`src/rtl/hough_pkg.sv`:
```
// Shared constants, types and Q1.14 trig constants for the Hough rho front end.
package hough_pkg;

    localparam int unsigned COORD_W = 10;
    localparam int unsigned FRAC    = 14;
    localparam int unsigned N_THETA = 180;
    localparam int unsigned RHO_W   = 16;
    localparam int unsigned THETA_W = 8;
    localparam int unsigned TRIG_W  = 16;
    localparam int unsigned SUM_W   = COORD_W + 17;

    typedef enum logic [1:0] {
        IDLE  = 2'd0,
        SWEEP = 2'd1,
        DRAIN = 2'd2
    } state_e;

    typedef logic signed [TRIG_W-1:0] trig_t;

    typedef struct packed {
        trig_t cos_v;
        trig_t sin_v;
    } trig_pair_t;

    // round(2^14 * sin(k deg)) for k = 0..90; the other quadrants are folded onto it.
    localparam trig_t SIN_Q [91] = '{
        16'sd0,     16'sd286,   16'sd572,   16'sd857,   16'sd1143,
        16'sd1428,  16'sd1713,  16'sd1997,  16'sd2280,  16'sd2563,
        16'sd2845,  16'sd3126,  16'sd3406,  16'sd3686,  16'sd3964,
        16'sd4240,  16'sd4516,  16'sd4790,  16'sd5063,  16'sd5334,
        16'sd5604,  16'sd5872,  16'sd6138,  16'sd6402,  16'sd6664,
        16'sd6924,  16'sd7182,  16'sd7438,  16'sd7692,  16'sd7943,
        16'sd8192,  16'sd8438,  16'sd8682,  16'sd8923,  16'sd9162,
        16'sd9397,  16'sd9630,  16'sd9860,  16'sd10087, 16'sd10311,
        16'sd10531, 16'sd10749, 16'sd10963, 16'sd11174, 16'sd11381,
        16'sd11585, 16'sd11786, 16'sd11982, 16'sd12176, 16'sd12365,
        16'sd12551, 16'sd12733, 16'sd12911, 16'sd13085, 16'sd13255,
        16'sd13421, 16'sd13583, 16'sd13741, 16'sd13894, 16'sd14044,
        16'sd14189, 16'sd14330, 16'sd14466, 16'sd14598, 16'sd14726,
        16'sd14849, 16'sd14968, 16'sd15082, 16'sd15191, 16'sd15296,
        16'sd15396, 16'sd15491, 16'sd15582, 16'sd15668, 16'sd15749,
        16'sd15826, 16'sd15897, 16'sd15964, 16'sd16026, 16'sd16083,
        16'sd16135, 16'sd16182, 16'sd16225, 16'sd16262, 16'sd16294,
        16'sd16322, 16'sd16344, 16'sd16362, 16'sd16374, 16'sd16382,
        16'sd16384
    };

    function automatic trig_t sin_quarter(input logic [6:0] k);
        if (k > 7'd90) begin
            return 16'sd0;
        end
        return SIN_Q[k];
    endfunction

    function automatic trig_t trig_sin(input logic [THETA_W-1:0] t);
        if (t <= THETA_W'(90)) begin
            return sin_quarter(7'(t));
        end
        return sin_quarter(7'(THETA_W'(180) - t));
    endfunction

    function automatic trig_t trig_cos(input logic [THETA_W-1:0] t);
        if (t <= THETA_W'(90)) begin
            return sin_quarter(7'(THETA_W'(90) - t));
        end
        return -sin_quarter(7'(t - THETA_W'(90)));
    endfunction

endpackage

```
`src/rtl/hough_rho_calc_trig_lut.sv`:
```
// Combinational ROM: theta index (degrees) to Q1.14 {cos, sin}.
module hough_trig_lut
    import hough_pkg::*;
(
    input  logic [THETA_W-1:0] theta,
    output trig_pair_t         trig_c
);

    always_comb begin
        trig_c.cos_v = trig_cos(theta);
        trig_c.sin_v = trig_sin(theta);
    end

endmodule

```
`src/rtl/hough_rho_calc.sv`:
```
// Per-pixel Hough front end: sweeps theta 0..N_THETA-1 and streams floor(x*cos + y*sin) >> FRAC.
module hough_rho_calc
    import hough_pkg::*;
(
    input  logic                    clk,
    input  logic                    rst,
    input  logic                    in_valid,
    output logic                    in_ready,
    input  logic [COORD_W-1:0]      in_x,
    input  logic [COORD_W-1:0]      in_y,
    output logic                    out_valid,
    input  logic                    out_ready,
    output logic [THETA_W-1:0]      out_theta,
    output logic signed [RHO_W-1:0] out_rho,
    output logic                    out_last,
    output logic                    busy
);

    localparam logic [THETA_W-1:0] THETA_LAST = THETA_W'(N_THETA - 1);

    state_e                    state_q, state_d;
    logic [THETA_W-1:0]        theta_q, theta_d;
    logic [COORD_W-1:0]        x_q, x_d, y_q, y_d;
    logic                      v1_q, v1_d;
    logic [THETA_W-1:0]        theta1_q, theta1_d;
    trig_pair_t                trig1_q, trig1_d;
    logic                      v2_q, v2_d;
    logic [THETA_W-1:0]        theta2_q, theta2_d;
    logic signed [SUM_W-1:0]   sum2_q, sum2_d;
    logic                      out_valid_q, out_valid_d;
    logic [THETA_W-1:0]        out_theta_q, out_theta_d;
    logic signed [RHO_W-1:0]   out_rho_q, out_rho_d;
    logic                      out_last_q, out_last_d;
    logic                      in_ready_q, in_ready_d;
    logic                      busy_q, busy_d;

    logic                      advance_c;
    logic                      accept_c;
    logic                      issue_c;
    logic [THETA_W-1:0]        issue_theta_c;
    trig_pair_t                lut_c;
    logic signed [SUM_W-1:0]   x_ext_c, y_ext_c, cos_ext_c, sin_ext_c;

    // Index 0 is issued in the accept cycle itself; theta_q holds the next index to issue.
    assign advance_c     = !out_valid_q | out_ready;
    assign accept_c      = (state_q == IDLE) & in_valid & in_ready_q;
    assign issue_c       = accept_c | ((state_q == SWEEP) & advance_c);
    assign issue_theta_c = (state_q == SWEEP) ? theta_q : '0;

    hough_trig_lut u_lut (
        .theta  (issue_theta_c),
        .trig_c (lut_c)
    );

    always_comb begin
        x_ext_c   = SUM_W'(x_q);
        y_ext_c   = SUM_W'(y_q);
        cos_ext_c = SUM_W'($signed(trig1_q.cos_v));
        sin_ext_c = SUM_W'($signed(trig1_q.sin_v));
    end

    always_comb begin
        state_d     = state_q;
        theta_d     = theta_q;
        x_d         = x_q;
        y_d         = y_q;
        v1_d        = v1_q;
        theta1_d    = theta1_q;
        trig1_d     = trig1_q;
        v2_d        = v2_q;
        theta2_d    = theta2_q;
        sum2_d      = sum2_q;
        out_valid_d = out_valid_q;
        out_theta_d = out_theta_q;
        out_rho_d   = out_rho_q;
        out_last_d  = out_last_q;

        case (state_q)
            IDLE: begin
                if (accept_c) begin
                    x_d     = in_x;
                    y_d     = in_y;
                    theta_d = THETA_W'(1);
                    state_d = SWEEP;
                end
            end
            SWEEP: begin
                if (advance_c) begin
                    theta_d = theta_q + THETA_W'(1);
                    if (theta_q == THETA_LAST) begin
                        state_d = DRAIN;
                    end
                end
            end
            DRAIN: begin
                if (out_valid_q & out_ready & out_last_q) begin
                    state_d = IDLE;
                end
            end
            default: state_d = IDLE;
        endcase

        // Whole pipeline moves together so a stalled output never loses or repeats a result.
        if (advance_c) begin
            v1_d        = issue_c;
            theta1_d    = issue_theta_c;
            trig1_d     = lut_c;
            v2_d        = v1_q;
            theta2_d    = theta1_q;
            sum2_d      = (x_ext_c * cos_ext_c) + (y_ext_c * sin_ext_c);
            out_valid_d = v2_q;
            out_theta_d = theta2_q;
            out_rho_d   = RHO_W'(sum2_q >>> FRAC);
            out_last_d  = v2_q & (theta2_q == THETA_LAST);
        end

        in_ready_d = (state_d == IDLE);
        busy_d     = (state_d != IDLE);
    end

    always_ff @(posedge clk or posedge rst) begin
        if (rst) begin
            state_q     <= IDLE;
            theta_q     <= '0;
            x_q         <= '0;
            y_q         <= '0;
            v1_q        <= 1'b0;
            theta1_q    <= '0;
            trig1_q     <= '0;
            v2_q        <= 1'b0;
            theta2_q    <= '0;
            sum2_q      <= '0;
            out_valid_q <= 1'b0;
            out_theta_q <= '0;
            out_rho_q   <= '0;
            out_last_q  <= 1'b0;
            in_ready_q  <= 1'b1;
            busy_q      <= 1'b0;
        end else begin
            state_q     <= state_d;
            theta_q     <= theta_d;
            x_q         <= x_d;
            y_q         <= y_d;
            v1_q        <= v1_d;
            theta1_q    <= theta1_d;
            trig1_q     <= trig1_d;
            v2_q        <= v2_d;
            theta2_q    <= theta2_d;
            sum2_q      <= sum2_d;
            out_valid_q <= out_valid_d;
            out_theta_q <= out_theta_d;
            out_rho_q   <= out_rho_d;
            out_last_q  <= out_last_d;
            in_ready_q  <= in_ready_d;
            busy_q      <= busy_d;
        end
    end

    assign in_ready  = in_ready_q;
    assign out_valid = out_valid_q;
    assign out_theta = out_theta_q;
    assign out_rho   = out_rho_q;
    assign out_last  = out_last_q;
    assign busy      = busy_q;

endmodule

```
`config.mk`:
```
export PLATFORM = ihp-sg13g2
export DESIGN_NAME = hough_rho_calc
export DESIGN_NICKNAME = d
export VERILOG_FILES = /design/src/rtl/hough_pkg.sv /design/src/rtl/hough_rho_calc_trig_lut.sv /design/src/rtl/hough_rho_calc.sv
export SDC_FILE = /design/constraint.sdc
export NUM_CORES = 1
export LEC_CHECK = 0
export BUFFER_PORTS_ARGS = -buffer_cell sg13g2_buf_1
export CORE_MARGIN = 22
export CORE_UTILIZATION = 45
export CTS_CLUSTER_SIZE = 7
export DETAILED_ROUTE_END_ITERATION = 10
export GPL_TIMING_DRIVEN = 1
export PLACE_DENSITY = 0.68
export SLEW_MARGIN = 20
export SYNTH_ARGS = -nofsm -noshare
export SYNTH_HDL_FRONTEND = slang
export SYNTH_HIERARCHICAL = 1
export SYNTH_SLANG_ARGS = --single-unit
```
`constraint.sdc`:
```
create_clock -name clk -period 5.6 [get_ports clk]
set_input_delay 1.12 -clock clk [delete_from_list [all_inputs] [get_ports clk]]
set_output_delay 1.12 -clock clk [all_outputs]
set_load 0.05 [all_outputs]
```
`ihp-sg13g2_excerpts/config.mk`:
```
# Some lines of ihp-sg13g2/config.mk
# A value set with ?= is a default, which the design's own settings replace.
export DONT_USE_CELLS += \
sg13g2_lgcp_1 \
sg13g2_sighold \
sg13g2_slgcp_1 \
sg13g2_dfrbp_2
export MIN_ROUTING_LAYER    ?= Metal2
export MAX_ROUTING_LAYER    ?= Metal5
```
`ihp-sg13g2_excerpts/tech.lef`:
```
# Some lines of ihp-sg13g2/lef/sg13g2_tech.lef
LAYER Metal1
  TYPE ROUTING ;
  DIRECTION HORIZONTAL ;
  PITCH 0.42 ;
  WIDTH 0.16 ;
END Metal1
LAYER Metal2
  TYPE ROUTING ;
  DIRECTION VERTICAL ;
  PITCH 0.48 ;
  WIDTH 0.20 ;
END Metal2
LAYER Metal3
  TYPE ROUTING ;
  DIRECTION HORIZONTAL ;
  PITCH 0.42 ;
  WIDTH 0.20 ;
END Metal3
LAYER Metal4
  TYPE ROUTING ;
  DIRECTION VERTICAL ;
  PITCH 0.48 ;
  WIDTH 0.20 ;
END Metal4
LAYER Metal5
  TYPE ROUTING ;
  DIRECTION HORIZONTAL ;
  PITCH 0.42 ;
  WIDTH 0.20 ;
END Metal5
# Some lines of ihp-sg13g2/lef/sg13g2_stdcell.lef
SITE CoreSite
  CLASS CORE ;
  SIZE 0.48 BY 3.78 ;
END CoreSite
```
`ihp-sg13g2_excerpts/setRC.tcl`:
```
# Some lines of ihp-sg13g2/setRC.tcl
# kohm/um and pF/um, for estimates until the routed wires are extracted.
set_layer_rc -layer Metal2 -resistance 2.53519E-03 -capacitance 1.69121E-04
set_layer_rc -layer Metal3 -resistance 1.54329E-03 -capacitance 1.82832E-04
set_layer_rc -layer Metal4 -resistance 6.31424E-04 -capacitance 1.66454E-04
set_layer_rc -layer Metal5 -resistance 6.84051E-04 -capacitance 8.57431E-05
set_wire_rc -signal -resistance 2.07259E-03 -capacitance 1.73072E-04
set_wire_rc -clock -resistance 2.48603E-03 -capacitance 1.44812E-04
```
`ihp-sg13g2_excerpts/cells.lib`:
```
/* Excerpt of the cell library that the flow read, with its values unchanged. It holds, for a
   selection of cell families, the type with the most instances after synthesis of the first run. It
   also covers part of the worst setup path after layout of the first run. Delay tables are given
   for some arcs of that path. Of an arc's conditions, only those that set its delay on the path are
   kept. Other cells, attributes and tables are omitted. */
/* ihp-sg13g2/lib/sg13g2_stdcell_typ_1p20V_25C.lib */
library (sg13g2_stdcell_typ_1p20V_25C) {
  delay_model : table_lookup;
  capacitive_load_unit (1,pf);
  leakage_power_unit : "1pW";
  time_unit : "1ns";
  voltage_unit : "1V";
  input_threshold_pct_fall : 50;
  input_threshold_pct_rise : 50;
  nom_temperature : 25;
  nom_voltage : 1.2;
  output_threshold_pct_fall : 50;
  output_threshold_pct_rise : 50;
  slew_lower_threshold_pct_fall : 20;
  slew_lower_threshold_pct_rise : 20;
  slew_upper_threshold_pct_fall : 80;
  slew_upper_threshold_pct_rise : 80;
  operating_conditions (sg13g2_stdcell_typ_1p20V_25C) {
    process : 1;
    temperature : 25;
    voltage : 1.2;
  }
  lu_table_template (TIMING_DELAY_7x7ds1) {
    variable_1 : input_net_transition;
    variable_2 : total_output_net_capacitance;
  }
  cell (sg13g2_a22oi_1) {
    area : 10.8486;
    pin (Y) {
      direction : "output";
      function : "!((A1*A2)+(B1*B2))";
      max_capacitance : 0.3;
      timing () {
        related_pin : "B1";
        timing_sense : negative_unate;
        timing_type : combinational;
        when : "(A1 * !A2)";
        cell_fall (TIMING_DELAY_7x7ds1) {
          index_1 ("0.0186, 0.0966, 0.174, 0.3294, 0.6408, 1.263, 2.5074");
          index_2 ("0.001, 0.0234, 0.039, 0.0648, 0.108, 0.18, 0.3");
          values ( \
            "0.0392895, 0.132523, 0.196442, 0.30198, 0.478713, 0.772767, 1.26256", \
            "0.0650739, 0.169775, 0.234439, 0.340291, 0.517098, 0.811561, 1.30114", \
            "0.0807496, 0.201356, 0.269038, 0.376183, 0.553323, 0.847641, 1.33809", \
            "0.101953, 0.253105, 0.329126, 0.443632, 0.624518, 0.919581, 1.40981", \
            "0.129183, 0.333669, 0.427206, 0.559187, 0.756708, 1.06264, 1.55541", \
            "0.164868, 0.452975, 0.575339, 0.742205, 0.976654, 1.3183, 1.8381", \
            "0.213162, 0.613124, 0.787726, 1.0131, 1.31454, 1.73101, 2.32556" \
          );
        }
      }
    }
    pin (A1) {
      direction : "input";
      capacitance : 0.00310361;
      rise_capacitance : 0.00308057;
      fall_capacitance : 0.00312665;
    }
    pin (A2) {
      direction : "input";
      capacitance : 0.00309569;
      rise_capacitance : 0.00314706;
      fall_capacitance : 0.00304433;
    }
    pin (B1) {
      direction : "input";
      capacitance : 0.00303787;
      rise_capacitance : 0.00317505;
      fall_capacitance : 0.0029007;
    }
    pin (B2) {
      direction : "input";
      capacitance : 0.00301539;
      rise_capacitance : 0.00307879;
      fall_capacitance : 0.002952;
    }
  }
  cell (sg13g2_nand2_1) {
    area : 7.2576;
    cell_leakage_power : 81.2456;
    pin (Y) {
      direction : "output";
      function : "!(A*B)";
      max_capacitance : 0.3;
      timing () {
        related_pin : "B";
        timing_sense : negative_unate;
        timing_type : combinational;
        cell_fall (TIMING_DELAY_7x7ds1) {
          index_1 ("0.0186, 0.0966, 0.174, 0.3294, 0.6408, 1.263, 2.5074");
          index_2 ("0.001, 0.0234, 0.039, 0.0648, 0.108, 0.18, 0.3");
          values ( \
            "0.0350609, 0.128175, 0.191859, 0.297118, 0.473446, 0.766725, 1.25585", \
            "0.0596944, 0.16506, 0.229528, 0.335047, 0.5114, 0.805367, 1.2942", \
            "0.0739712, 0.196359, 0.264002, 0.370969, 0.547623, 0.84148, 1.33094", \
            "0.0923331, 0.247586, 0.323694, 0.43819, 0.618674, 0.913244, 1.40263", \
            "0.116725, 0.327295, 0.421046, 0.55329, 0.750662, 1.05624, 1.54838", \
            "0.151386, 0.445147, 0.56843, 0.735453, 0.970356, 1.31214, 1.83084", \
            "0.202186, 0.606791, 0.781096, 1.00635, 1.30755, 1.72415, 2.31785" \
          );
        }
      }
    }
    pin (A) {
      direction : "input";
      capacitance : 0.00288593;
      rise_capacitance : 0.00292764;
      fall_capacitance : 0.00284422;
    }
    pin (B) {
      direction : "input";
      capacitance : 0.00297812;
      rise_capacitance : 0.00309603;
      fall_capacitance : 0.0028602;
    }
  }
  cell (sg13g2_o21ai_1) {
    area : 9.072;
    cell_leakage_power : 126.64;
    pin (Y) {
      direction : "output";
      function : "!((A1+A2)*B1)";
      max_capacitance : 0.3;
    }
    pin (A1) {
      direction : "input";
      capacitance : 0.00337155;
      rise_capacitance : 0.00346418;
      fall_capacitance : 0.00327892;
    }
    pin (A2) {
      direction : "input";
      capacitance : 0.0033406;
      rise_capacitance : 0.00352754;
      fall_capacitance : 0.00315366;
    }
    pin (B1) {
      direction : "input";
      capacitance : 0.00320963;
      rise_capacitance : 0.00329962;
      fall_capacitance : 0.00311964;
    }
  }
  cell (sg13g2_xnor2_1) {
    area : 14.5152;
    cell_leakage_power : 194.767;
    pin (Y) {
      direction : "output";
      function : "!(A^B)";
      max_capacitance : 0.3;
    }
    pin (A) {
      direction : "input";
      capacitance : 0.00562179;
      rise_capacitance : 0.00565498;
      fall_capacitance : 0.0055886;
    }
    pin (B) {
      direction : "input";
      capacitance : 0.00508831;
      rise_capacitance : 0.00510961;
      fall_capacitance : 0.00506701;
    }
  }
}
```
After elaboration in Yosys (flattened, before gate mapping)
Memory sizes are Yosys's and may differ from the RTL's.
Index checks and enable logic that the tools add are counted.
{"block": "classes", "n_reduce_logical": 7, "addsub": 6, "order_cmp": 9, "mux": 39, "eq_ne": 6, "n_bitwise": 12, "mul": 2}
{"op": "2-to-1 mux 16 bit", "count": 21}
{"op": "multiplier 11 x 16 -> 27 bit", "count": 2}
{"op": "greater-or-equal comparator 8 bit (second input constant)", "count": 4}
{"op": "NOT 7 -> 8 bit", "count": 4}
{"op": "greater-than comparator 7 bit (second input constant)", "count": 4}
{"op": "adder 27 bit", "count": 1}
{"op": "2-to-1 mux 8 bit", "count": 3}
{"op": "equality test 8 bit (second input constant)", "count": 2}
{"op": "negator 16 bit", "count": 1}
{"op": "case mux 8 bit (2 select lines)", "count": 1}
{"op": "2-to-1 mux 1 bit", "count": 9}
{"op": "adder 8 x 1 -> 8 bit (second input constant)", "count": 1}
{"op": "<= comparator 8 x 7 -> 1 bit (second input constant)", "count": 1}
{"op": "2-to-1 mux 2 bit", "count": 4}
{"op": "subtractor 6 x 7 -> 7 bit (first input constant)", "count": 1}
{"op": "subtractor 7 bit (first input constant)", "count": 1}
{"op": "subtractor 7 bit (second input constant)", "count": 1}
{"op": "AND 1 bit", "count": 6}
{"op": "case mux 2 bit (3 select lines)", "count": 1}
{"op": "logical NOT 2 bit", "count": 2}
{"op": "!= test 2 bit (second input constant)", "count": 2}
{"op": "nonzero test 2 bit", "count": 2}
{"op": "AND reduction 3 bit", "count": 1}
{"op": "equality test 2 x 1 -> 1 bit (second input constant)", "count": 1}
{"op": "other kinds (4)", "count": 5}
{"block": "totals", "input_bits": 24, "mem_bits_ro": 8192, "elab_cells": 102, "memories": 4, "out_inout_bits": 28, "reg_bits": 132}
{"name": "(no name shown)", "depth": 128, "word_bits": 16, "rd": 1, "rd_ports_with_merged_regs": 0, "write_ports": 0, "line_no": "hough_pkg.sv:52", "text": "return SIN_Q[k];"}
{"name": "(no name shown)", "depth": 128, "word_bits": 16, "rd": 1, "rd_ports_with_merged_regs": 0, "write_ports": 0, "line_no": "hough_pkg.sv:52"}
{"name": "(no name shown)", "depth": 128, "word_bits": 16, "rd": 1, "rd_ports_with_merged_regs": 0, "write_ports": 0, "line_no": "hough_pkg.sv:52"}
{"name": "(no name shown)", "depth": 128, "word_bits": 16, "rd": 1, "rd_ports_with_merged_regs": 0, "write_ports": 0, "line_no": "hough_pkg.sv:52"}

Depth between registers and ports, before layout
Gate-level depths: netlist of the first run.
{"block": "logic_depth", "word_depth": 11, "mapped_depth": 34}

By module
Netlist of the first run, hierarchy kept.
{"module": "hough_rho_calc", "n_inst": 1, "cells_each": 3163, "area_each_um2": 37804.7}
{"module": "hough_trig_lut", "n_inst": 1, "cells_each": 1290, "area_each_um2": 12186.2}

Worst setup path after synthesis of the first run
Ideal clock, no wire load.
{"block": "synth_timing", "path_type": "reg-to-reg", "start": "reg x_q[1]", "end": "reg sum2_q[26]", "setup_ns": 0.128, "path_slack_ns": 1.590, "required_ns": 5.472, "arrival_ns": 3.882, "n_path_buf": 4, "stages_incl_launch_ff": 32, "period_less_slack_ns": 4.010, "cell_sequence": "dfrbpq_1 > buf_8 > buf_8 > a22oi_1 > o21ai_1 > xor2_1 > xnor2_1 > xor2_1 > xnor2_1 > buf_4 > xnor2_1 > xnor2_1 > xnor2_1 > mux2_1 > nor4_1 > nor3_2 > xor2_1 > a221oi_1 > a21o_2 > nor4_2 > nor4_2 > o21ai_1 > a21oi_2 > o21ai_1 > a22oi_1 > o21ai_1 > buf_4 > a22oi_1 > o21ai_1 > a221oi_1 > xnor2_1 > o21ai_1"}
{"block": "synth_between", "elab_chain_cells": 2}
{"element": "start: declaration", "line_no": "hough_rho_calc.sv:23", "text": "logic [COORD_W-1:0] x_q, x_d, y_q, y_d;"}
{"element": "start signal: assignment", "line_no": "hough_rho_calc.sv:125", "text": "x_q <= '0;"}
{"element": "start signal: assignment", "line_no": "hough_rho_calc.sv:142", "text": "x_q <= x_d;"}
{"element": "multiplier 11 x 16 -> 27 bit", "line_no": "hough_rho_calc.sv:110", "text": "sum2_d = (x_ext_c * cos_ext_c) + (y_ext_c * sin_ext_c);"}
{"element": "adder 27 bit", "line_no": "hough_rho_calc.sv:110"}
{"element": "end signal: assignment", "line_no": "hough_rho_calc.sv:149", "text": "sum2_q <= sum2_d;"}
{"element": "end: declaration", "line_no": "hough_rho_calc.sv:29", "text": "logic signed [SUM_W-1:0] sum2_q, sum2_d;"}
Every way passes these cells.
A chain may end at the register's enable or synchronous reset.

Worst setup path after layout of the first run
{"block": "layout_timing", "start": "reg trig1_q, in the netlist cos_ext_c[2]", "end": "reg sum2_q[26]"}
{"block": "layout_between", "elab_chain_cells": 2}
{"element": "start: declaration", "line_no": "hough_rho_calc.sv:26", "text": "trig_pair_t trig1_q, trig1_d;"}
{"element": "start signal: assignment", "line_no": "hough_rho_calc.sv:146", "text": "trig1_q <= trig1_d;"}
{"element": "multiplier 11 x 16 -> 27 bit", "line_no": "hough_rho_calc.sv:110"}
{"element": "adder 27 bit", "line_no": "hough_rho_calc.sv:110"}
Every way passes these cells.

Use of the excerpt's cells after synthesis of the first run
{"cell": "nand2_1", "count": 650, "area_um2": 4717.4}
{"cell": "o21ai_1", "count": 596, "area_um2": 5406.9}
{"cell": "xnor2_1", "count": 482, "area_um2": 6996.3}
{"cell": "a22oi_1", "count": 178, "area_um2": 1931.1}
{"cell": "other types (36)", "count": 2547, "area_um2": 30939.1}
{"cell": "all cells", "count": 4453, "area_um2": 49990.9}

Cell delays on the worst setup path of the routed design of the first run
With extracted wires. A load is pins plus wire; the timer also models wire resistance, so a delay can differ from the table's value at that load.
{"block": "layout_path_start", "path_type": "reg-to-reg", "launch_clk_at_ns": 0.2931}
{"cell": "dfrbpq_1", "pins": "CLK -> Q", "edge_in_out": "rise -> rise", "wire_delay_in_ns": 0.0000, "input_transition_ns": 0.0209, "fanout": 8, "load_cap_pF": 0.0330, "arc_delay_ns": 0.2491, "t_out_ns": 0.5422}
{"cell": "buf_1", "pins": "A -> X", "edge_in_out": "rise -> rise", "wire_delay_in_ns": 0.0002, "input_transition_ns": 0.1391, "fanout": 8, "load_cap_pF": 0.0413, "arc_delay_ns": 0.2105, "t_out_ns": 0.7530}
{"cell": "buf_1", "pins": "A -> X", "edge_in_out": "rise -> rise", "wire_delay_in_ns": 0.0010, "input_transition_ns": 0.1736, "fanout": 8, "load_cap_pF": 0.0399, "arc_delay_ns": 0.2161, "t_out_ns": 0.9701}
{"cell": "buf_1", "pins": "A -> X", "edge_in_out": "rise -> rise", "wire_delay_in_ns": 0.0010, "input_transition_ns": 0.1681, "fanout": 6, "load_cap_pF": 0.0235, "arc_delay_ns": 0.1692, "t_out_ns": 1.1402}
{"cell": "a22oi_1", "pins": "B2 -> Y", "edge_in_out": "rise -> fall", "wire_delay_in_ns": 0.0002, "input_transition_ns": 0.1026, "fanout": 1, "load_cap_pF": 0.0053, "arc_delay_ns": 0.0826, "t_out_ns": 1.2230}
{"cell": "o21ai_1", "pins": "A1 -> Y", "edge_in_out": "fall -> rise", "wire_delay_in_ns": 0.0001, "input_transition_ns": 0.0804, "fanout": 3, "load_cap_pF": 0.0160, "arc_delay_ns": 0.1961, "t_out_ns": 1.4192}
{"cell": "xnor2_1", "pins": "A -> Y", "edge_in_out": "rise -> rise", "wire_delay_in_ns": 0.0002, "input_transition_ns": 0.1890, "fanout": 1, "load_cap_pF": 0.0063, "arc_delay_ns": 0.1447, "t_out_ns": 1.5641}
{"cell": "xnor2_1", "pins": "B -> Y", "edge_in_out": "rise -> rise", "wire_delay_in_ns": 0.0001, "input_transition_ns": 0.0952, "fanout": 4, "load_cap_pF": 0.0302, "arc_delay_ns": 0.2548, "t_out_ns": 1.8189}
{"cell": "nand2_1", "pins": "B -> Y", "edge_in_out": "rise -> fall", "wire_delay_in_ns": 0.0009, "input_transition_ns": 0.2757, "fanout": 4, "load_cap_pF": 0.0176, "arc_delay_ns": 0.1928, "t_out_ns": 2.0126}
{"cell": "xnor2_1", "pins": "B -> Y", "edge_in_out": "fall -> fall", "wire_delay_in_ns": 0.0001, "input_transition_ns": 0.1576, "fanout": 1, "load_cap_pF": 0.0067, "arc_delay_ns": 0.1444, "t_out_ns": 2.1571}
{"cell": "xnor2_1", "pins": "B -> Y", "edge_in_out": "fall -> fall", "wire_delay_in_ns": 0.0001, "input_transition_ns": 0.0793, "fanout": 1, "load_cap_pF": 0.0068, "arc_delay_ns": 0.1207, "t_out_ns": 2.2779}
{"cell": "xnor2_1", "pins": "B -> Y", "edge_in_out": "fall -> rise", "wire_delay_in_ns": 0.0001, "input_transition_ns": 0.0625, "fanout": 3, "load_cap_pF": 0.0174, "arc_delay_ns": 0.1638, "t_out_ns": 2.4418}
{"cell": "[8 not listed]"}
{"cell": "nor4_2", "pins": "B -> Y", "edge_in_out": "rise -> fall", "wire_delay_in_ns": 0.0001, "input_transition_ns": 0.1369, "fanout": 1, "load_cap_pF": 0.0094, "arc_delay_ns": 0.0847, "t_out_ns": 3.6256}
{"cell": "buf_8", "pins": "A -> X", "edge_in_out": "fall -> fall", "wire_delay_in_ns": 0.0001, "input_transition_ns": 0.0556, "fanout": 2, "load_cap_pF": 0.0368, "arc_delay_ns": 0.0926, "t_out_ns": 3.7183}
{"cell": "o21ai_1", "pins": "A1 -> Y", "edge_in_out": "fall -> rise", "wire_delay_in_ns": 0.0028, "input_transition_ns": 0.0298, "fanout": 2, "load_cap_pF": 0.0129, "arc_delay_ns": 0.1545, "t_out_ns": 3.8756}
{"cell": "a21oi_2", "pins": "A1 -> Y", "edge_in_out": "rise -> fall", "wire_delay_in_ns": 0.0002, "input_transition_ns": 0.1614, "fanout": 2, "load_cap_pF": 0.0122, "arc_delay_ns": 0.1093, "t_out_ns": 3.9851}
{"cell": "o21ai_1", "pins": "A2 -> Y", "edge_in_out": "fall -> rise", "wire_delay_in_ns": 0.0002, "input_transition_ns": 0.0750, "fanout": 3, "load_cap_pF": 0.0162, "arc_delay_ns": 0.1900, "t_out_ns": 4.1752}
{"cell": "a22oi_1", "pins": "B1 -> Y", "edge_in_out": "rise -> fall", "wire_delay_in_ns": 0.0002, "input_transition_ns": 0.1908, "fanout": 2, "load_cap_pF": 0.0168, "arc_delay_ns": 0.1701, "t_out_ns": 4.3456}
{"cell": "o21ai_1", "pins": "A1 -> Y", "edge_in_out": "fall -> rise", "wire_delay_in_ns": 0.0004, "input_transition_ns": 0.1494, "fanout": 3, "load_cap_pF": 0.0106, "arc_delay_ns": 0.1796, "t_out_ns": 4.5256}
{"cell": "a22oi_1", "pins": "B1 -> Y", "edge_in_out": "rise -> fall", "wire_delay_in_ns": 0.0001, "input_transition_ns": 0.1431, "fanout": 2, "load_cap_pF": 0.0108, "arc_delay_ns": 0.1247, "t_out_ns": 4.6503}
{"cell": "o21ai_1", "pins": "A2 -> Y", "edge_in_out": "fall -> rise", "wire_delay_in_ns": 0.0002, "input_transition_ns": 0.1114, "fanout": 3, "load_cap_pF": 0.0178, "arc_delay_ns": 0.2172, "t_out_ns": 4.8677}
{"cell": "a221oi_1", "pins": "B1 -> Y", "edge_in_out": "rise -> fall", "wire_delay_in_ns": 0.0002, "input_transition_ns": 0.2089, "fanout": 1, "load_cap_pF": 0.0060, "arc_delay_ns": 0.1328, "t_out_ns": 5.0007}
{"cell": "xnor2_1", "pins": "B -> Y", "edge_in_out": "fall -> fall", "wire_delay_in_ns": 0.0000, "input_transition_ns": 0.1048, "fanout": 1, "load_cap_pF": 0.0037, "arc_delay_ns": 0.1176, "t_out_ns": 5.1183}
{"cell": "o21ai_1", "pins": "A2 -> Y", "edge_in_out": "fall -> rise", "wire_delay_in_ns": 0.0000, "input_transition_ns": 0.0496, "fanout": 1, "load_cap_pF": 0.0030, "arc_delay_ns": 0.0841, "t_out_ns": 5.2025}
{"block": "layout_path_end", "arrival_ns": 5.2025, "required_ns": 5.7672, "path_slack_ns": 0.5647}

==> results of run 1 <==
synth_stat cells (all sizes together) (77+ instances only):
master | instances | area [um^2]
nor2 | 354 | 2576
nand2b | 102 | 930.8
a221oi | 80 | 1161
nor3 | 81 | 756.6
dfrbpq | 118 | 5781
inv | 106 | 580.6
o21ai | 596 | 5407
a22oi | 178 | 1931
a21o | 88 | 1121
nand2 | 663 | 4859
nand4 | 77 | 838.3
a21oi | 353 | 3246
xnor2 | 482 | 6996
mux2 | 94 | 1706
buf | 489 | 5521
nand3 | 91 | 825.6
and2 | 94 | 852.8
xor2 | 154 | 2235
tightest hold or removal path: cells and delay by family, from the launching register on:
family	cells	cell delay (ns)
AND/OR/NAND/NOR	1	0.04
flip-flops	1	0.17
AO/OA/AOI/OAI	1	0.04
cell families after synthesis:
| logic type | after synthesis |
|---|---|
| buffers and inverters | 595 |
| muxes | 94 |
| DFF | 118 |
| xor gates and xnor gates | 636 |
| and+or+nand+nor | 1714 |
| other | 1 |
| AOI/OAI and AO/OA | 1295 |
path summary, 6_finish.rpt:
kind                                    from            to  slack, ns  cells past startpoint
max in group asynchronous                rst        x_q[1]       3.19                      6
worst max-delay path            cos_ext_c[2]    sum2_q[26]       0.56                     31
worst min register to register  out_theta[6]  out_theta[6]       0.28                      2
worst min-delay path            out_theta[6]  out_theta[6]       0.28                      2
min in group asynchronous                rst    sum2_q[22]       1.21                      2
worst max register to register  cos_ext_c[2]    sum2_q[26]       0.56                     31
layer usage:
metal   vias to the layer above  wire (um)  track usage (%)  share of wire (%)
Metal5                        -       2306           0.2173                1.7
Metal2                    14450      57620            27.63                 43
Metal4                      278      15940            1.633                 12
Metal1                    15350          -                -                  -
Metal3                     2116      59640            19.51                 44
registers in the layout, summed over array words and instances, names as in the netlist, 2 cells and up:
signal and flops:
x_q 10, y_q 10, sum2_q 13, theta1_q 8, theta2_q 8, theta_q 8, out_rho 13, cos_ext_c 16
out_theta 8, sin_ext_c 16, state_q 2
stage by stage:
step,cells,util [%],hold WS [ns]
2_1_floorplan,4453,-,0.2623
3_3_place_gp,4478,43.51,0.2756
3_5_place_dp,4478,43.51,0.2780
4_1_cts,4537,45.57,0.2841
5_1_grt,4543,45.64,0.3080
6_report,4543,45.64,0.2817
cell type report:
cell class,instances,area [um^2]
Clock inverter,10,54.43
Inverter,106,580.6
Timing Repair Buffer,520,3818
Multi-Input combinational cell,3739,38110
Sequential cell,118,5781
Fill cell,7101,60240
Clock buffer,49,2223
Tie cell,1,7.258
==> run metrics, run 1 <==
share of the yosys chip area belonging to registers=11.56%; period utilization=89.92%; crit path max fanout=8; Tap Cells=0; I/O Pins=52; P&R area growth vs syn=1.147%; CTS clk-pin slew, worst paths=0.02 ns; routed wire length=135,500 um; syn_nets=4,477; compound-gate portion of the synthesized area=25.74%; Mapped Cells=4,453; first-pass GRT wire length=204,100 um; Simple-Gate Fraction of Synth Area=28.60%; final worst slack=0.5647 ns; CTS tree=done; # rows=88; hold_buf cts=0; CP Capture Type=register; max-fanout violation count=1; Slew Limit Fails=0; Max Cap Violations=0; Post-DP HPWL=109,900 um; Worst-Margin Slew=0.9093 ns; vias post-DR=32,200; Initial DRC Count=3,309; die area=142,400 um^2; RSZ-0062 raised after global routing=no; number of distinct library cells after synthesis=40; final instance area=50,570 um^2; port bufs=51; Placed Area=48,220 um^2; max_slew headroom=63.74%; XOR/XNOR share of the synthesized area=18.47%; Synth Flop Type=dfrbpq_1; mux contribution to synthesized area=3.412%; Final setup viols=0; Die Y=377.3 um; TritonCTS Sinks=118; initial antenna violation count=0; TNS Setup=0 ns; Die W=377.3 um; GPL Wtd Cong=0.6574; Worst Skew=0.007958 ns; crit path max-delay cell type=dfrbpq_1; core area=110,800 um^2; WL per Instance=29.83 um; number of global-route vias before repair=29,810; Critical Path RT=5.77 ns; Clock Latency Late Sink=0.30 ns; failing checks=max-fanout violations; Post-Syn Area=50,000 um^2; post_cts resized=0; startpoint types=register; Top delay family on crit path=compound AO/OA/AOI/OAI gates; critical path type=register to register; Fin. Hold Viols=0; DRT Pass-1 Iters=8; Residual DRC=0; Hold Crit Class=register to register; H-tree depth=5; pre-CTS WS=0.5450 ns; CTS Buf Count=49; Bufs and invs on worst path=4; #FFs+latches synth=118; setup bufs post-CTS=0; CP peak stage delay=0.25 ns; ANT cells=0; Routed Antenna Nets=0; status=finished, violations left; Nets=4,559; fraction of layout cells with a size suffix above 1=1.937%; Clock Tree Root=buf_16; commonest cells after routing, fill and taps aside=nand2_1 (650), o21ai_1 (596), buf_1 (515); largest net degree at the start of global routing=17; Final min period=5.035 ns; largest family of logic cells by synthesized area=simple AND/OR/NAND/NOR gates; Avg Inst Size Synth=11.23 um^2; fmax=198.6 MHz; CP arrival=5.20 ns; Clock Path Buffers=3; vias per cell=7.087; synth warn=4; commonest non-fill, non-tap cell in the layout=nand2_1; Overall Global Routing Usage=12.02%; GRT Residual Overflow=0; Initial Utilization=45.12%
Power of run 1 is not shown: default switching activity piles up to over one toggle a cycle in this logic, so the estimate is an artifact.
==> run 2, diff against run 1 <==
--- a/config.mk
+++ b/config.mk
@@ -11,6 +11,7 @@
 export CTS_CLUSTER_SIZE = 7
 export DETAILED_ROUTE_END_ITERATION = 10
 export GPL_TIMING_DRIVEN = 1
+export MAX_ROUTING_LAYER = Metal4
 export PLACE_DENSITY = 0.68
 export SLEW_MARGIN = 20
 export SYNTH_ARGS = -nofsm -noshare
==> run 2 against run 1 <==
Compared with the run above:
- first-iteration DRC count rose by 6.1%
- clock-buffer cell count did not move
- die area did not move
- wire length rose by 0.39%
- the run still ends with max-fanout violations unresolved
- critical path depth did not move
- core utilization barely moved
- via count rose by 0.23%
- flip-flop and latch count did not move
- critical endpoint is now sum2_q[25]
- register-to-register slack got worse by 0.02 ns
- sequential share of layout area barely moved
- clock skew barely moved
==> run metrics, run 2 (synthesis gave the netlist of run 1 again) <==
routed wire length=136,000 um; Hold Crit Class=register to register; die area=142,400 um^2; Routed Antenna Nets=0; fraction of layout cells with a size suffix above 1=1.937%; max-fanout violation count=1; CTS clk-pin slew, worst paths=0.02 ns; max_slew headroom=63.72%; hold_buf cts=0; R2R cell count=31; Hold Crit Endpoint=out_theta[6]; largest net degree at the start of global routing=17; Worst-Margin Slew=0.9097 ns; Initial DRC Count=3,511; failing checks=max-fanout violations; commonest non-fill, non-tap cell in the layout=nand2_1; RSZ-0062 raised after global routing=no; R2R Path Start=cos_ext_c[2]; vias per cell=7.103; core area=110,800 um^2; number of global-route vias before repair=29,930; Die W=377.3 um; Post-DP HPWL=109,900 um; cell mode on critical path=o21ai_1; P&R area growth vs syn=1.118%; initial antenna violation count=0; CP peak stage delay=0.26 ns; status=finished, violations left; WL per Instance=29.94 um; TNS Setup=0 ns; setup bufs post-CTS=0; Bufs and invs on worst path=4; TritonCTS Sinks=118; CTS Buf Count=49; GRT Residual Overflow=0; commonest cells after routing, fill and taps aside=nand2_1 (650), o21ai_1 (596), buf_1 (515); Critical Path RT=5.76 ns; period utilization=90.23%; startpoint types=register; CP arrival=5.22 ns; I/O Pins=52; CP Capture Type=register; H-tree depth=5; fmax=197.9 MHz; hold path cells=2; Clock Latency Late Sink=0.30 ns; Clock Tree Root=buf_16; Slew Limit Fails=0; crit path max fanout=8; ANT cells=0; Tap Cells=0; Max Cap Violations=0; Reg2Reg Setup Slack=0.55 ns; Clock Path Buffers=3; Nets=4,559; crit path max-delay cell type=xnor2_1; worst r2r dst=sum2_q[25]; Overall Global Routing Usage=16.64%; first-pass GRT wire length=205,100 um; port bufs=51; Residual DRC=0; DRT Pass-1 Iters=6; Top delay family on crit path=compound AO/OA/AOI/OAI gates; Fin. Hold Viols=0; Final min period=5.053 ns; Die Y=377.3 um; Final setup viols=0; CTS tree=done; # rows=88; min-delay src=out_theta[6]; Initial Utilization=45.12%; vias post-DR=32,270; post_cts resized=0; filler instances=7,101; GPL Wtd Cong=0.8317; critical path type=register to register; Worst Skew=0.008319 ns
-- run 2: cell count changes in the layout (fill, tap and decap cells not counted) --
cell	delta
buf_2	+1
buf_8	-1
-- run 2: worst reg2reg max path, delay by kind of cell (launching register included) --
family,cells,stage delay [ns]
xor+xnor,4,0.78
simple gates,8,1.03
buf+inv,4,0.70
flops,1,0.25
compound gates,15,2.16
-- run 2: routing by layer --
layer / global-route usage, % / share of wire [%] / wire (um)
Metal4: 1.211 / 12 / 15720
Metal3: 19.82 / 46 / 62010
Metal2: 28.05 / 43 / 58300
Metal5: - / 0 / 0
-- run 2: per-stage QoR --
| stage | hold slack, ns | cell area [um^2] | setup slack (ns) | instances | utilization [%] |
|---|---|---|---|---|---|
| detailed placement | 0.2780 | 48220 | 0.5450 | 4478 | 43.51 |
| floorplan | 0.2623 | 50000 | 1.590 | 4453 | - |
| finish | 0.2815 | 50560 | 0.5472 | 4543 | 45.62 |
| global route | 0.3080 | 50560 | 0.04486 | 4543 | 45.62 |
| CTS | 0.2841 | 50490 | 0.5192 | 4537 | 45.57 |
| global placement | 0.2756 | 48220 | 0.6866 | 4478 | 43.51 |
-- run 2: area by class of cell --
cell class	instances	area [um^2]	area share, %
Clock inverter	10	54.43	0.1077
Clock buffer	49	2223	4.396
Multi-Input combinational cell	3739	38110	75.38
Timing Repair Buffer	520	3803	7.522
Tie cell	1	7.258	0.01436
Sequential cell	118	5781	11.43
Inverter	106	580.6	1.148
-- run 2: worst max path at each step --
stage | startpoint | to | slack, ns | cells past startpoint
final | cos_ext_c[2] | sum2_q[25] | 0.55 | 31
after global routing | sin_ext_c[2] | sum2_q[26] | 0.04 | 31
after detailed placement | x_q[6] | sum2_q[26] | 0.55 | 28
after CTS | x_q[6] | sum2_q[26] | 0.52 | 28
after floorplan | x_q[1] | sum2_q[26] | 1.59 | 31
after global placement | x_q[6] | sum2_q[26] | 0.69 | 28
Power of run 2 is left out for the same reason.
==> run 3, diff against run 2 <==
--- a/config.mk
+++ b/config.mk
@@ -7,12 +7,12 @@
 export LEC_CHECK = 0
 export BUFFER_PORTS_ARGS = -buffer_cell sg13g2_buf_1
 export CORE_MARGIN = 22
-export CORE_UTILIZATION = 45
+export CORE_UTILIZATION = 55
 export CTS_CLUSTER_SIZE = 7
 export DETAILED_ROUTE_END_ITERATION = 10
 export GPL_TIMING_DRIVEN = 1
 export MAX_ROUTING_LAYER = Metal4
-export PLACE_DENSITY = 0.68
+export PLACE_DENSITY = 0.79
 export SLEW_MARGIN = 20
 export SYNTH_ARGS = -nofsm -noshare
 export SYNTH_HDL_FRONTEND = slang
==> constraint.sdc (replaced) <==
create_clock -name clk -period 6.37 [get_ports clk]
set_input_delay 1.274 -clock clk [delete_from_list [all_inputs] [get_ports clk]]
set_output_delay 1.274 -clock clk [all_outputs]
set_load 0.05 [all_outputs]
==> run 3 against run 2 <==
Compared with the run above:
- the run still ends with max-fanout violations unresolved
- maximum frequency shrank 11%
- clock-buffer cell count is the same
- cell area shrank 0.16%
- sequential share of layout area is essentially flat
- global-route usage grew 2.9 points
- largest cell class unchanged
==> run metrics, run 3 (synthesis gave the netlist of run 1 again) <==
period utilization=88.79%; CP arrival=5.81 ns; Highest Signal Layer=Metal4; final instance area=50,480 um^2; min-delay src=sum2_q[22]; Routed Antenna Nets=0; multi-input logic area=38,110 um^2; R2R cell count=30; Final min period=5.656 ns; GRT Residual Overflow=0; Worst Skew=0.01228 ns; die area=119,400 um^2; Placed Area=48,200 um^2; CP startpoint=y_q[3]; hold_buf cts=0; initial antenna violation count=0; commonest cells after routing, fill and taps aside=nand2_1 (650), o21ai_1 (596), buf_1 (513); ANT cells=0; Residual DRC=0; Overall Global Routing Usage=19.49%; Die Y=345.5 um; Top delay family on crit path=compound AO/OA/AOI/OAI gates; Hold Crit Class=register to register; Final setup viols=0; Die W=345.5 um; Max Cap Violations=0; Post-DP HPWL=105,600 um; routed wire length=132,700 um; Tap Cells=0; max-fanout violation count=1; Clock Path Buffers=3; TritonCTS Sinks=118; Slew Limit Fails=0; Nets=4,552; RSZ-0062 raised after global routing=no; worst hold margin=0.2810 ns; Critical Path RT=6.53 ns; worst r2r dst=sum2_q[25]; first-pass GRT wire length=202,800 um; filler instances=5,181; GPL Wtd Cong=0.9278; TNS Setup=0 ns; Metal4 wire len=18,020 um; number of global-route vias before repair=30,140; Fin. Hold Viols=0; # rows=79; Initial DRC Count=3,822; CP peak stage delay=0.28 ns; post_cts resized=0; crit path max fanout=8; R2R Path Start=y_q[3]; vias per cell=7.283; CTS Buf Count=49; H-tree depth=5; vias post-DR=33,030; I/O Pins=52; startpoint types=register; wire length on Metal2=55,100 um; CTS tree=done; failing checks=max-fanout violations; Bufs and invs on worst path=4; Hold Crit Endpoint=sum2_q[22]; DRT Pass-1 Iters=8; critical path type=register to register; port bufs=51; hold path cells=2; FF/Latch Area=5781 um^2; Initial Utilization=55.63%; max_slew headroom=63.27%; Clock Tree Root=buf_16; status=finished, violations left; commonest non-fill, non-tap cell in the layout=nand2_1; routed length on Metal3=59,540 um; core area=89,870 um^2; P&R area growth vs syn=0.9580%; fraction of layout cells with a size suffix above 1=1.830%; setup bufs post-CTS=0; Reg2Reg Setup Slack=0.71 ns; Clock Latency Late Sink=0.30 ns; crit path max-delay cell type=xnor2_1; CP Capture Type=register; CTS clk-pin slew, worst paths=0.02 ns; fmax=176.8 MHz; largest net degree at the start of global routing=17; WL per Instance=29.25 um; Worst-Margin Slew=0.9209 ns
## run 3: changes by cell type in the layout (fill, tap and decap cells not counted), sizes merged
cell,previous run,this run
buf,569,562
## run 3: stage by stage
step	util [%]	cells	worst slack [ns]
2_1_floorplan	-	4453	2.360
3_3_place_gp	53.63	4477	1.392
3_5_place_dp	53.63	4477	1.140
4_1_cts	56.16	4536	0.9161
5_1_grt	56.16	4536	0.3863
6_report	56.16	4536	0.7139
## run 3: layer usage
layer	track usage, %	vias to the layer above
Metal4	1.147	0
Metal5	-	-
Metal2	33.36	14890
Metal1	-	15320
Metal3	23.05	2832
## run 3: worst max-delay path by stage
stage	to	slack [ns]	depth (start not counted)
6_report	sum2_q[25]	0.71	30
5_1_grt	sum2_q[25]	0.39	30
4_1_cts	sum2_q[25]	0.92	30
3_5_place_dp	sum2_q[25]	1.14	30
3_3_place_gp	sum2_q[26]	1.39	30
2_1_floorplan	sum2_q[26]	2.36	31
## run 3: area by class of cell
type                       instances  area share [%]
clock inverter                    10          0.1078
timing repair buffer             513           7.376
tie                                1         0.01438
inverter                         106           1.150
sequential                       118           11.45
clock buffer                      49           4.403
multi-input combinational       3739           75.50
## run 3: worst reg2reg max path, delay by kind of cell, from the launching register on
kind | cells | stage delay (ns)
and+or+nand+nor | 4 | 0.50
AOI/OAI and AO/OA | 13 | 2.38
xor gates and xnor gates | 9 | 1.58
buffers and inverters | 4 | 0.84
DFF | 1 | 0.23
Power of run 3 is left out for the same reason.
